`config.mk`:
```
export PLATFORM = asap7
export DESIGN_NAME = z_event_counter
export DESIGN_NICKNAME = d
export VERILOG_FILES = /design/src/rtl/z_event_counter_pkg.sv /design/src/rtl/z_event_counter_bcd_digit.sv /design/src/rtl/z_event_counter.sv
export SDC_FILE = /design/constraint.sdc
export NUM_CORES = 1
export LEC_CHECK = 0
export CELL_PAD_IN_SITES_DETAIL_PLACEMENT = 1
export CELL_PAD_IN_SITES_GLOBAL_PLACEMENT = 2
export CORE_ASPECT_RATIO = 0.75
export CORE_MARGIN = 1.5
export CORE_UTILIZATION = 39
export CORNER = TC
export DETAILED_ROUTE_END_ITERATION = 8
export DONT_BUFFER_PORTS = 1
export PLACE_DENSITY_LB_ADDON = 0.1
export REMOVE_ABC_BUFFERS = 1
export SKIP_CTS_REPAIR_TIMING = 1
export SLEW_MARGIN = 30
export SYNTH_ARGS = -nofsm -noshare
export SYNTH_HDL_FRONTEND = slang
export SYNTH_SLANG_ARGS = --single-unit
export TNS_END_PERCENT = 20
```
`constraint.sdc`:
```
# times in ps, capacitances in fF
create_clock -name clk -period 500 [get_ports clk]
set_clock_uncertainty 10 [all_clocks]
set_input_delay 50 -clock clk [delete_from_list [all_inputs] [get_ports clk]]
set_output_delay 50 -clock clk [all_outputs]
set_load 1 [all_outputs]
```
`src/rtl/z_event_counter_pkg.sv`:
```
// Shared constants for the z event counter: BCD digit geometry and limits.
package z_event_counter_pkg;

    localparam int                     BCD_DIGIT_W  = 4;
    localparam logic [BCD_DIGIT_W-1:0] BCD_MAX      = 4'd9;
    localparam int                     EVENT_DIGITS = 2;
    localparam int                     EVENT_W      = EVENT_DIGITS * BCD_DIGIT_W;

    // All-nines pattern across every event digit, i.e. the top of the count range.
    function automatic logic [EVENT_W-1:0] bcd_all_max();
        logic [EVENT_W-1:0] v;
        v = '0;
        for (int i = 0; i < EVENT_DIGITS; i++) begin
            v[i*BCD_DIGIT_W +: BCD_DIGIT_W] = BCD_MAX;
        end
        return v;
    endfunction

endpackage

```
`src/rtl/z_event_counter_bcd_digit.sv`:
```
// One decimal digit (0-9) with increment, clear, and carry-out on 9 -> 0.
module z_event_counter_bcd_digit
    import z_event_counter_pkg::*;
(
    input  logic                   clk,
    input  logic                   rst,
    input  logic                   clr,
    input  logic                   inc,
    output logic [BCD_DIGIT_W-1:0] q,
    output logic                   carry
);

    assign carry = inc && (q == BCD_MAX);

    // NOTE: state registers use non-blocking assignments so every flop samples pre-edge values.
    always_ff @(posedge clk) begin
        if (rst) begin
            q <= '0;
        end else if (clr) begin
            q <= '0;
        end else if (inc) begin
            q <= carry ? '0 : q + 1'b1;
        end
    end

endmodule

```
`src/rtl/z_event_counter.sv`:
```
// Counts rising edges of detector output z in two-digit BCD and tracks z=1 run lengths.
// Define Z_EVENT_COUNT_SAT_EN to saturate the count at 99 instead of wrapping to 00.
module z_event_counter
    import z_event_counter_pkg::*;
#(
    parameter int RUN_W = 8
) (
    input  logic               clk,
    input  logic               rst,
    input  logic               z,
    input  logic               clr,
    output logic               evt,
    output logic [EVENT_W-1:0] event_bcd,
    output logic               ovf,
    output logic [RUN_W-1:0]   run_len,
    output logic [RUN_W-1:0]   max_run
);

    logic                   z_d;
    logic                   rise;
    logic                   at_max;
    logic                   ones_inc;
    logic                   ones_carry;
    logic                   tens_carry;
    logic                   ovf_set;
    logic [BCD_DIGIT_W-1:0] ones_q;
    logic [BCD_DIGIT_W-1:0] tens_q;
    logic [RUN_W-1:0]       run_next;

    assign rise      = z && !z_d;
    assign event_bcd = {tens_q, ones_q};
    assign at_max    = (event_bcd == bcd_all_max());

`ifdef Z_EVENT_COUNT_SAT_EN
    assign ones_inc = rise && !at_max;
`else
    assign ones_inc = rise;
`endif
    // Wrap mode sees the attempt as tens_carry; saturating mode blocks the carry, so test at_max too.
    assign ovf_set = tens_carry || (rise && at_max);

    z_event_counter_bcd_digit u_ones (
        .clk   (clk),
        .rst   (rst),
        .clr   (clr),
        .inc   (ones_inc),
        .q     (ones_q),
        .carry (ones_carry)
    );

    z_event_counter_bcd_digit u_tens (
        .clk   (clk),
        .rst   (rst),
        .clr   (clr),
        .inc   (ones_carry),
        .q     (tens_q),
        .carry (tens_carry)
    );

    always_comb begin
        run_next = '0;
        if (z) begin
            run_next = (run_len == '1) ? run_len : run_len + 1'b1;
        end
    end

    // z_d keeps tracking z through clr so a rise swallowed by clr is never counted later.
    always_ff @(posedge clk) begin
        if (rst) begin
            z_d <= 1'b0;
        end else begin
            z_d <= z;
        end
    end

    always_ff @(posedge clk) begin
        if (rst || clr) begin
            evt     <= 1'b0;
            ovf     <= 1'b0;
            run_len <= '0;
            max_run <= '0;
        end else begin
            evt     <= rise;
            ovf     <= ovf || ovf_set;
            run_len <= run_next;
            max_run <= (run_next > max_run) ? run_next : max_run;
        end
    end

endmodule

```
# After elaboration in Yosys (flattened, before gate mapping)
# Index checks and enable logic that the tools add are counted.
[op_classes]
reduce_logical = 9
n_lt_le_gt_ge = 1
n_addsub = 3
n_eq_ne = 4
n_mux = 4
[op_table]
columns = ["cell", "count"]
rows = [
  ["$eq A8 B8 Y1 const B", 2],
  ["$mux W8", 2],
  ["$add A4 B1 Y4 const B", 2],
  ["$add A8 B1 Y8 const B", 1],
  ["$eq A4 B4 Y1 const B", 2],
  ["$gt A8 B8 Y1", 1],
  ["$mux W4", 2],
  ["$logic_and A1 B1 Y1", 4],
  ["$logic_or A1 B1 Y1", 3],
  ["$reduce_or A2 Y1", 1],
  ["$logic_not A1 Y1", 1],
]
[totals]
inputBits = 4
reg_bits = 27
elab_cells = 28

# Logic depth before layout (Yosys ltp)
# Gate-level depths: netlist (run 1).
[logic_depth]
word_depth = 6
ltp_mapped = 10
depth_no_buf = 8

# Modules after synthesis
# A second synthesis (run 1) with hierarchy kept.
[hier_totals]
hier_cells = 197
hier_area_um2 = 24.480
[modules_own_cells]
columns = ["mod", "n_inst", "area_each_um2", "cells_per_inst"]
rows = [
  ["z_event_counter", 1, 17.715, 143],
  ["z_event_counter_bcd_digit", 2, 3.383, 27],
]

# Worst setup path before layout (run 1)
# No wires, ideal clock.
[synth_timing]
path_kind = "register to register"
from = "reg run_len[1]"
to = "reg max_run[0]"
path_stages_with_launch = 10
arrival_ps = 331.2
period_less_slack_ps = 359.0
setup_time_ps = 17.8
slack_ps = 141.0
cell_sequence = "DFFHQNx1 OR4x1 OR3x1 OA211x2 AO22x1 AO32x1 AO21x1 BUFx6f NAND2x2 AO21x2"
[synth_via]
elab_chain_len = 4
word_cells_on_any_way = 5
classes_between = "1 x add/sub; 1 x order compare; 1 x eq/ne; 2 x mux"
[synth_rtl]
columns = ["element", "line", "rtl"]
rows = [
  ["start, declared", "z_event_counter.sv:15", "output logic [RUN_W-1:0] run_len,"],
  ["start signal, assigned", "z_event_counter.sv:85", "run_len <= run_next;"],
  ["$add A8 B1 Y8 or $eq A8 B8 Y1 (tied branches)", "z_event_counter.sv:63", "run_next = (run_len == '1) ? run_len : run_len + 1'b1;"],
  ["$mux W8 (*)", "z_event_counter.sv:63", ""],
  ["$mux W8 (*)", "z_event_counter.sv:62", "if (z) begin"],
  ["$gt A8 B8 Y1", "z_event_counter.sv:86", "max_run <= (run_next > max_run) ? run_next : max_run;"],
  ["end signal, assigned", "z_event_counter.sv:86", ""],
  ["end, declared", "z_event_counter.sv:16", "output logic [RUN_W-1:0] max_run"],
]
# Mark *: on every way between the ends. The rest lies on a longest branch, timed or not.
# A chain may end at the register's enable or synchronous reset.

# Final worst setup path (run 1)
[layout_timing]
from = "reg run_len[1]"
to = "reg max_run[5]"
# The elaborated chain is that of the path after synthesis.

==> metrics.md, run 1 <==
| Metric | Value |
|---|---|
| Via-per-instance ratio | 6.564 |
| Element type at the critical path end | flip-flop |
| Wire length the detailed router placed on M2 | 215 µm |
| ANT nets after route | 0 |
| Reported max-cap violation count | 0 |
| Worst R2R Start | run_len[1]$_SDFF_PP0_ |
| CTS H-tree depth | 1 |
| Fraction of the mapped netlist area in adder cells | 1.813% |
| Amount of wire on M3 after detailed routing | 198 µm |
| Grt ovf | 0 |
| Clk network pwr share | 27.1% |
| Clk buf depth | 2 |
| Routed via count | 1477 |
| Die Footprint | 109.9 µm² |
| Wire length reported by the detailed router | 478 µm |
| Largest voltage drop on the vdd net | 0.001376 V |
| CTS Buf Count | 3 |
| Wire length of the first global-routing pass | 730 µm |
| CP Launch Type | flip-flop |
| Hold/Removal Path Class | in -> reg |
| Weighted congestion at the end of routability-driven global placement | 0.5112 |
| Net switching component of the power | 24.56 µW |
| Vert. Die Dim | 9.461 µm |
| DRC violation count after routing | 0 |
| Per-instance average area after synthesis | 0.1241 µm² |
| Period minus WS final | 395.8 ps |
| Clock sink total | 27 |
| Number of different library cells in the post-synthesis netlist | 28 |
| Initial Utilization | 40.72% |
| Crit path required time | 532 ps |
| Num ports | 30 |
| XOR/XNOR Fraction of Synth Area | 7.522% |
| Via count of the first global-routing pass | 1390 |
| Pint | 75.06 µW |
| Port buffer count | 0 |
| Dominant combinational cell family by area after synthesis | simple AND/OR/NAND/NOR gates |
| Run status | complete, no violations |
| Share of post-route cells with drive strength above 1 | 35.75% |
| Async S/R FF share, synth | 0% |
| Cell depth of the worst flop-to-flop path | 8 |
| Post-DP HPWL | 375.6 µm |
| Post-synthesis instance total | 175 |
| Detail Route M4 WL | 44 µm |
| Number of DRC violations after detailed-routing iteration 0 | 51 |
| Area grow syn2layout | 7.184% |
| Relative contribution of combinational cells to total power | 8.2% |
| Maximum clock frequency | 2.527 GHz |
| Yosys synthesis warning count | 1 |
| Tightest slew margin relative to the limit | 51.16% |
| Slew Limit Fails | 0 |
| Switching share of power | 24.65% |
| Clock tree from TritonCTS | built |
| Crit Reg-Reg Endpoint | max_run[5]$_SDFFE_PP0N_ |
| Final hold violation count | 0 |
| Insertion delay to the later sink of the worst-skew pair | 52 ps |
| Clock slew at reported path FFs | 44 ps |
| Portion of the post-synthesis area used by sequential elements | 36.27% |
| Worst setup path class | reg -> reg |
| Primary FF master, synth | DFFHQNx1_ASAP7_75t_R |
| Number of register bits inferred by synthesis | 27 |
| Sequential Power Share | 64.7% |
| Transition at the pin with the smallest max-transition slack | 156.3 ps |
| Period Utilization, post-route | 79.16% |
| Arrival time at the worst endpoint | 427 ps |
| Post-synthesis compound-gate area fraction | 18.67% |
| Pre-CTS setup slack | 108.7 ps |
| Worst hold path startpoint | rst |
| Total iterations of the first detailed-routing run | 2 |
| Maximum number of pins on one net before global-route repair | 24 |
| Fraction of the mapped netlist area in simple logic gates | 28.61% |
| Final net count | 184 |
| Std-Cell Rows | 23 |
| Worst Hold End | z_d$_SDFF_PP0_ |
| PD cells | 4282 mW/mm² |
| Number of antenna repair diodes | 0 |
| WL per Instance | 2.124 µm |
| CTS Root Buffer Type | BUFx2_ASAP7_75t_R |
| Worst-case setup margin in the final layout | 104.2 ps |
| Mapped Area | 21.71 µm² |
| Core Footprint | 53.32 µm² |
| Total GRT Usage | 5.223% |
| Total Neg Setup Slack | 0 ps |
| X dimension of the die | 11.62 µm |
| Slack of the worst reg-to-reg path | 104 ps |
| Leakage | 0.02249 µW |
| Highest metal layer with signal wires | M5 |
| Crit Path Max Fanout | 9 |
| Setup repair after global routing missed its margin | no |
| Number of setup violations in the final report | 0 |
| Leading cell types in the layout, fill and taps excluded | 27 x INVx1_ASAP7_75t_R, 27 x DFFHQNx1_ASAP7_75t_R, 18 x AND2x2_ASAP7_75t_R, 17 x AND3x1_ASAP7_75t_R |
| Number of stages on the worst hold path | 3 |
==> worst max-delay path: stages, from the launching register on <==
cell and delay [ps]:
DFFHQNx1_ASAP7_75t_R 81, OR4x1_ASAP7_75t_R 52, OR3x1_ASAP7_75t_R 37, OA211x2_ASAP7_75t_R 39, AO22x1_ASAP7_75t_R 28, AO32x1_ASAP7_75t_R 30, AO21x1_ASAP7_75t_R 46, NAND2x2_ASAP7_75t_R 35
AO21x2_ASAP7_75t_R 26
==> routing by layer <==
layer | global-route usage, % | vias to the layer above
M3 | 9.088 | 58
M7 | 0 | -
M5 | 1.341 | 0
M2 | 12.35 | 815
M4 | 2.785 | 19
M6 | 0 | 0
M1 | - | 585
==> power groups by stage <==
| stage | Clock (µW) | Sequential [µW] | Combinational (µW) |
|---|---|---|---|
| floorplan | 0 | 67.4 | 6.43 |
| global placement | 0 | 67.4 | 7.28 |
| detailed placement | 0 | 67.4 | 7.47 |
| CTS | 27.4 | 64.4 | 7.51 |
| global route | 28.8 | 64.5 | 8.65 |
| finish | 27.0 | 64.4 | 8.18 |
==> per-stage QoR <==
| stage | instances | area [µm²] | total power [µW] | hold WS, ps | util [%] |
|---|---|---|---|---|---|
| after floorplan | 171 | 21.35 | 73.78 | 35.50 | - |
| after global placement | 217 | 22.69 | 74.68 | 36.21 | 42.55 |
| after detailed placement | 217 | 22.69 | 74.89 | 36.19 | 42.55 |
| after CTS | 221 | 22.98 | 99.37 | -28.37 | 43.10 |
| after global routing | 225 | 23.27 | 101.9 | 6.613 | 43.64 |
| final | 225 | 23.27 | 99.64 | 7.784 | 43.64 |
==> sequential cells by signal (all words and copies together), names as in the netlist <==
signal / cells
u_ones.q: 4
max_run: 8
ovf: 1
z_d: 1
run_len: 8
evt: 1
u_tens.q: 4
==> cell families after synthesis <==
| group | after synthesis |
|---|---|
| DFF | 27 |
| and+or+nand+nor | 68 |
| AOI/OAI and AO/OA | 36 |
| buffers and inverters | 31 |
| xor gates and xnor gates | 10 |
| adders and majority gates | 3 |
==> worst max-delay path by stage <==
stage / to / startpoint / slack (ps)
floorplan: max_run[0]$_SDFFE_PP0N_ / run_len[1]$_SDFF_PP0_ / 134
global placement: max_run[2]$_SDFFE_PP0N_ / run_len[1]$_SDFF_PP0_ / 119
detailed placement: max_run[5]$_SDFFE_PP0N_ / run_len[1]$_SDFF_PP0_ / 109
CTS: max_run[5]$_SDFFE_PP0N_ / run_len[1]$_SDFF_PP0_ / 107
global route: max_run[4]$_SDFFE_PP0N_ / run_len[1]$_SDFF_PP0_ / 95
finish: max_run[5]$_SDFFE_PP0N_ / run_len[1]$_SDFF_PP0_ / 104
==> final cells by class <==
class | instances | area [µm²]
sequential | 27 | 7.873
timing repair buffer | 4 | 0.2916
fill | 342 | 30.05
multi-input combinational | 117 | 12.29
clock buffer | 4 | 0.2916
inverter | 27 | 1.181
tap | 46 | 1.341
==> synthesized netlist by cell type (all sizes together), types with 2 or more instances <==
library cell	count	share of area (%)
AO21	14	6.2
OA211	3	1.6
INV	27	5.4
AND2	18	7.3
OR3	4	1.6
OR2	7	2.8
OAI21	5	2.7
AND3	17	6.9
BUF	4	1.7
AOI211	2	1.6
NAND2	6	2.7
AOI21	2	1.1
DFFHQN	27	36
OR4	4	1.9
NOR2	7	2.8
AND4	3	1.4
XNOR2	10	7.5
OA21	7	3.3
MAJ	3	1.8
Power figures use the tool's default switching activity.
==> inputs of run 2 (changes only) <==
- CORE_UTILIZATION: 39 -> 35
- clock period: 500 -> 330 ps (I/O delays scaled with it)
==> run 2 against run 1 <==
The run now ends with negative hold slack, negative setup slack unresolved. Flip-flop and latch count unchanged. Critical path depth stayed put. Count of clock-buffer cells in the layout unchanged. Via count is 13% higher. Largest cell class unchanged. Global-route usage fell by 0.26 points. Die area is 8.1% higher. Worst setup slack worse by 130 ps. Clock power rose by 52%.
==> metrics.md, run 2 (synthesized netlist as in run 1, its figures left out) <==
| Metric | Value |
|---|---|
| Run status | finished, violations left |
| Violations in the final reports | negative hold slack, negative setup slack |
| Relative contribution of combinational cells to total power | 9.5% |
| Leading cell types in the layout, fill and taps excluded | 27 x INVx1_ASAP7_75t_R, 27 x DFFHQNx1_ASAP7_75t_R, 23 x BUFx3_ASAP7_75t_R, 18 x AND2x2_ASAP7_75t_R, 17 x AND3x1_ASAP7_75t_R |
| Final net count | 212 |
| Sequential Power Share | 63.7% |
| Pre-CTS setup slack | -39.61 ps |
| Via-per-instance ratio | 6.565 |
| Total GRT Usage | 4.967% |
| Wire length reported by the detailed router | 510 µm |
| Number of antenna repair diodes | 0 |
| Maximum clock frequency | 2.807 GHz |
| Number of DRC violations after detailed-routing iteration 0 | 19 |
| CTS Buf Count | 3 |
| Net switching component of the power | 37.89 µW |
| Reported max-cap violation count | 0 |
| Grt ovf | 0 |
| Share of post-route cells with drive strength above 1 | 44.93% |
| CP Launch Type | flip-flop |
| Number of inserted filler cells in the final layout | 391 |
| Pint | 115.1 µW |
| Maximum number of pins on one net before global-route repair | 15 |
| Initial Utilization | 36.93% |
| CTS H-tree depth | 1 |
| Die Footprint | 118.8 µm² |
| Leakage | 0.02762 µW |
| WL per Instance | 2.000 µm |
| Crit Path Max Fanout | 8 |
| Worst setup path class | reg -> reg |
| Setup repair after global routing missed its margin | yes |
| Vert. Die Dim | 9.821 µm |
| Tightest slew margin relative to the limit | 67.82% |
| Overall power of the completed layout | 153.0 µW |
| Transition at the pin with the smallest max-transition slack | 103.0 ps |
| PD cells | 5931 mW/mm² |
| Final hold violation count | 1 |
| CTS Root Buffer Type | BUFx2_ASAP7_75t_R |
| Total area of sequential cells | 7.873 µm² |
| Via count of the first global-routing pass | 1470 |
| DRC violation count after routing | 0 |
| Clk buf depth | 2 |
| Weighted congestion at the end of routability-driven global placement | 0.5150 |
| Switching share of power | 24.77% |
| Number of setup violations in the final report | 8 |
| Worst-case setup margin in the final layout | -26.19 ps |
| Insertion delay to the later sink of the worst-skew pair | 52 ps |
| Arrival time at the worst endpoint | 388 ps |
| Clock sink total | 27 |
| Slew Limit Fails | 0 |
| Port buffer count | 0 |
| Routed via count | 1674 |
| Area grow syn2layout | 18.80% |
| Clock tree from TritonCTS | built |
| Period Utilization, post-route | 107.9% |
| Post-DP HPWL | 400.5 µm |
| Hold slack | -0.4127 ps |
| Num ports | 30 |
| Clk network pwr share | 26.8% |
| X dimension of the die | 12.09 µm |
| Area taken by multi-input logic gates | 12.45 µm² |
| Hold/Removal Path Class | in -> reg |
| Largest voltage drop on the vdd net | 0.001379 V |
| Element type at the critical path end | flip-flop |
| Clock slew at reported path FFs | 44 ps |
| Wire length of the first global-routing pass | 759 µm |
| Std-Cell Rows | 24 |
| Registers with the most flip-flops | max_run (8), run_len (8) |
| Period minus WS final | 356.2 ps |
| Core Footprint | 58.79 µm² |
| Total iterations of the first detailed-routing run | 2 |
| ANT nets after route | 0 |
| Crit path required time | 362 ps |
run 2: power groups by stage:
stage / clock network, µW / registers (µW) / logic, µW
2_1_floorplan: 0 / 102 / 9.73
3_3_place_gp: 0 / 102 / 12.1
3_5_place_dp: 0 / 102 / 12.3
4_1_cts: 41.4 / 97.4 / 12.3
5_1_grt: 43.4 / 97.4 / 15.5
6_report: 41.0 / 97.4 / 14.5
run 2: critical path, cell delays in order, from the launching register on:
cell                  delay, ps
DFFHQNx1_ASAP7_75t_R         66
OR4x1_ASAP7_75t_R            49
OR3x1_ASAP7_75t_R            36
OA211x2_ASAP7_75t_R          39
AO22x1_ASAP7_75t_R           28
AO32x1_ASAP7_75t_R           33
AO21x2_ASAP7_75t_R           35
NAND2x2_ASAP7_75t_R          25
AO21x2_ASAP7_75t_R           24
run 2: cell type report:
class | count | area share (%)
Sequential cell | 27 | 30.53
Tap cell | 48 | 5.427
Clock buffer | 4 | 1.131
Inverter | 27 | 4.579
Multi-Input combinational cell | 118 | 48.28
Timing Repair Buffer | 31 | 10.06
run 2: final timing paths:
path	cells past startpoint	start	slack, ps	endpoint
max	8	run_len[0]$_SDFF_PP0_	-26	max_run[4]$_SDFFE_PP0N_
max reg2reg	8	run_len[0]$_SDFF_PP0_	-26	max_run[4]$_SDFFE_PP0N_
min reg2reg	2	u_ones.q[0]$_SDFFE_PP0P_	58	u_ones.q[0]$_SDFFE_PP0P_
min	3	z	-0.4	z_d$_SDFF_PP0_
run 2: routing by layer:
layer	up-vias	routed length (µm)	global-route usage [%]
M7	-	0	0
M6	0	0	0
M5	0	13	0.8630
M4	18	37	2.310
M3	84	210	8.528
M2	929	248	12.50
M1	643	-	-
run 2: per-stage QoR:
stage | cells | area (µm²) | utilization, % | TNS, ps
finish | 255 | 25.79 | 43.87 | -205.7
global route | 255 | 25.79 | 43.87 | -268.1
CTS | 244 | 24.87 | 42.31 | -340.5
detailed placement | 240 | 24.58 | 41.82 | -310.5
global placement | 240 | 24.58 | 41.82 | -263.0
floorplan | 171 | 21.35 | - | -291.3
==> inputs of run 3 (changes only) <==
- CORE_UTILIZATION: 35 -> 30
==> run 3 against run 2 <==
The run ends with negative setup slack unresolved. Clock power up 8.5%. Core utilization is 6.1 points lower. Die area grew 12%. Power rose by 2.6%. Largest cell class unchanged.
==> metrics.md, run 3 (synthesized netlist as in run 1, its figures left out) <==
| Metric | Value |
|---|---|
| Run status | finished, violations left |
| Violations in the final reports | negative setup slack |
| Total area of sequential cells | 7.873 µm² |
| Area grow syn2layout | 19.34% |
| Leakage | 0.02759 µW |
| Transition at the pin with the smallest max-transition slack | 109.9 ps |
| Slack of the worst reg-to-reg path | -26 ps |
| Reported max-cap violation count | 0 |
| WL per Instance | 1.950 µm |
| Clk buf depth | 2 |
| Slew Limit Fails | 0 |
| Die Footprint | 132.9 µm² |
| Area after detailed placement | 24.79 µm² |
| Wire length reported by the detailed router | 503 µm |
| Crit path required time | 364 ps |
| Largest voltage drop on the vdd net | 0.001669 V |
| CTS H-tree depth | 1 |
| Routed via count | 1584 |
| Worst-case setup margin in the final layout | -26.46 ps |
| Share of post-route cells with drive strength above 1 | 45.63% |
| M4 track demand over resource | 2.329% |
| Insertion delay to the later sink of the worst-skew pair | 56 ps |
| Clock tree from TritonCTS | built |
| Vert. Die Dim | 10.37 µm |
| Setup repair after global routing missed its margin | yes |
| Area taken by multi-input logic gates | 12.48 µm² |
| Number of antenna repair diodes | 0 |
| Maximum clock frequency | 2.805 GHz |
| Via count of the first global-routing pass | 1440 |
| DRC violation count after routing | 0 |
| Most used routing layer | M2 |
| Number of inserted filler cells in the final layout | 436 |
| Hold/Removal Path Class | in -> reg |
| Num ports | 30 |
| Maximum number of pins on one net before global-route repair | 18 |
| Overall power of the completed layout | 157.0 µW |
| Element type at the critical path end | flip-flop |
| Core Footprint | 68.61 µm² |
| Clock slew at reported path FFs | 49 ps |
| Tightest slew margin relative to the limit | 65.65% |
| Registers with the most flip-flops | max_run (8), run_len (8) |
| Clock sink total | 27 |
| ANT nets after route | 0 |
| Arrival time at the worst endpoint | 391 ps |
| Period Utilization, post-route | 108.0% |
| Port buffer count | 0 |
| Via-per-instance ratio | 6.140 |
| Weighted congestion at the end of routability-driven global placement | 0.5537 |
| Global Route M3 Usage | 7.269% |
| Std-Cell Rows | 26 |
| Fin util | 37.76% |
| CTS Root Buffer Type | BUFx2_ASAP7_75t_R |
| PD cells | 6058 mW/mm² |
| Cell depth of the worst flop-to-flop path | 8 |
| Final net count | 211 |
| Number of DRC violations after detailed-routing iteration 0 | 18 |
| CTS Buf Count | 3 |
| Total iterations of the first detailed-routing run | 3 |
| Post-DP HPWL | 399.6 µm |
| Number of setup violations in the final report | 8 |
| CP Launch Type | flip-flop |
| Worst setup path class | reg -> reg |
| X dimension of the die | 12.82 µm |
| Number of stages on the worst hold path | 4 |
| Leading cell types in the layout, fill and taps excluded | 27 x INVx1_ASAP7_75t_R, 27 x DFFHQNx1_ASAP7_75t_R, 23 x BUFx3_ASAP7_75t_R, 18 x AND2x2_ASAP7_75t_R, 17 x AND3x1_ASAP7_75t_R |
| Crit Path Max Fanout | 8 |
| Final hold violation count | 0 |
| Fin area | 25.91 µm² |
| M2 Track Usage GR | 11.54% |
| Total GRT Usage | 4.477% |
| Period minus WS final | 356.5 ps |
| Wire length of the first global-routing pass | 746 µm |
| Grt ovf | 0 |
| Initial Utilization | 31.64% |
-- run 3: cell count changes in the layout (fill, tap and decap cells not counted), sizes merged --
cell  change
BUF       -2
INV       +1
-- run 3: where the power goes --
group          switching [µW]  leakage [µW]  total [µW]  internal (µW)
Clock                    32.7      0.000358        44.5           11.8
Sequential              0.626       0.00593        97.5           96.9
Combinational            8.82        0.0213        15.0           6.16
Total                    42.1        0.0276         157            115
-- run 3: area by class of cell --
class,instances,share of cell area (%)
Multi-Input combinational cell,118,48.17
Sequential cell,27,30.39
Timing Repair Buffer,30,9.735
Tap cell,52,5.853
Inverter,27,4.558
Clock buffer,3,0.8441
Clock inverter,1,0.4502
-- run 3: metrics by stage --
step	TNS, ps	cells	setup WS [ps]	hold WS, ps
after global placement	-297.0	245	-37.33	19.24
after CTS	-360.8	249	-45.76	-49.92
after detailed placement	-333.1	245	-43.11	19.36
after global routing	-269.2	258	-34.78	2.105
after floorplan	-291.3	171	-36.42	18.50
final	-202.4	258	-26.46	2.616
-- run 3: final timing paths --
kind / from / to
worst min register to register: u_ones.q[0]$_SDFFE_PP0P_ / u_ones.q[0]$_SDFFE_PP0P_
worst max register to register: run_len[1]$_SDFF_PP0_ / max_run[4]$_SDFFE_PP0N_
worst min-delay path: rst / z_d$_SDFF_PP0_
worst max-delay path: run_len[1]$_SDFF_PP0_ / max_run[4]$_SDFFE_PP0N_
-- run 3: worst max-delay path, cell delays in order, from the launching register on --
cell                  delay (ps)
DFFHQNx1_ASAP7_75t_R          70
OR4x1_ASAP7_75t_R             49
OR3x1_ASAP7_75t_R             36
OA211x2_ASAP7_75t_R           39
AO22x1_ASAP7_75t_R            28
AO32x1_ASAP7_75t_R            32
AO21x2_ASAP7_75t_R            34
NAND2x2_ASAP7_75t_R           25
AO21x2_ASAP7_75t_R            24
-- run 3: layer usage --
layer  vias up  wire, µm
M1         641         -
M2         861       255
M3          63       193
M4          19        40
M5           0        13
M6           0         0
M7           -         0
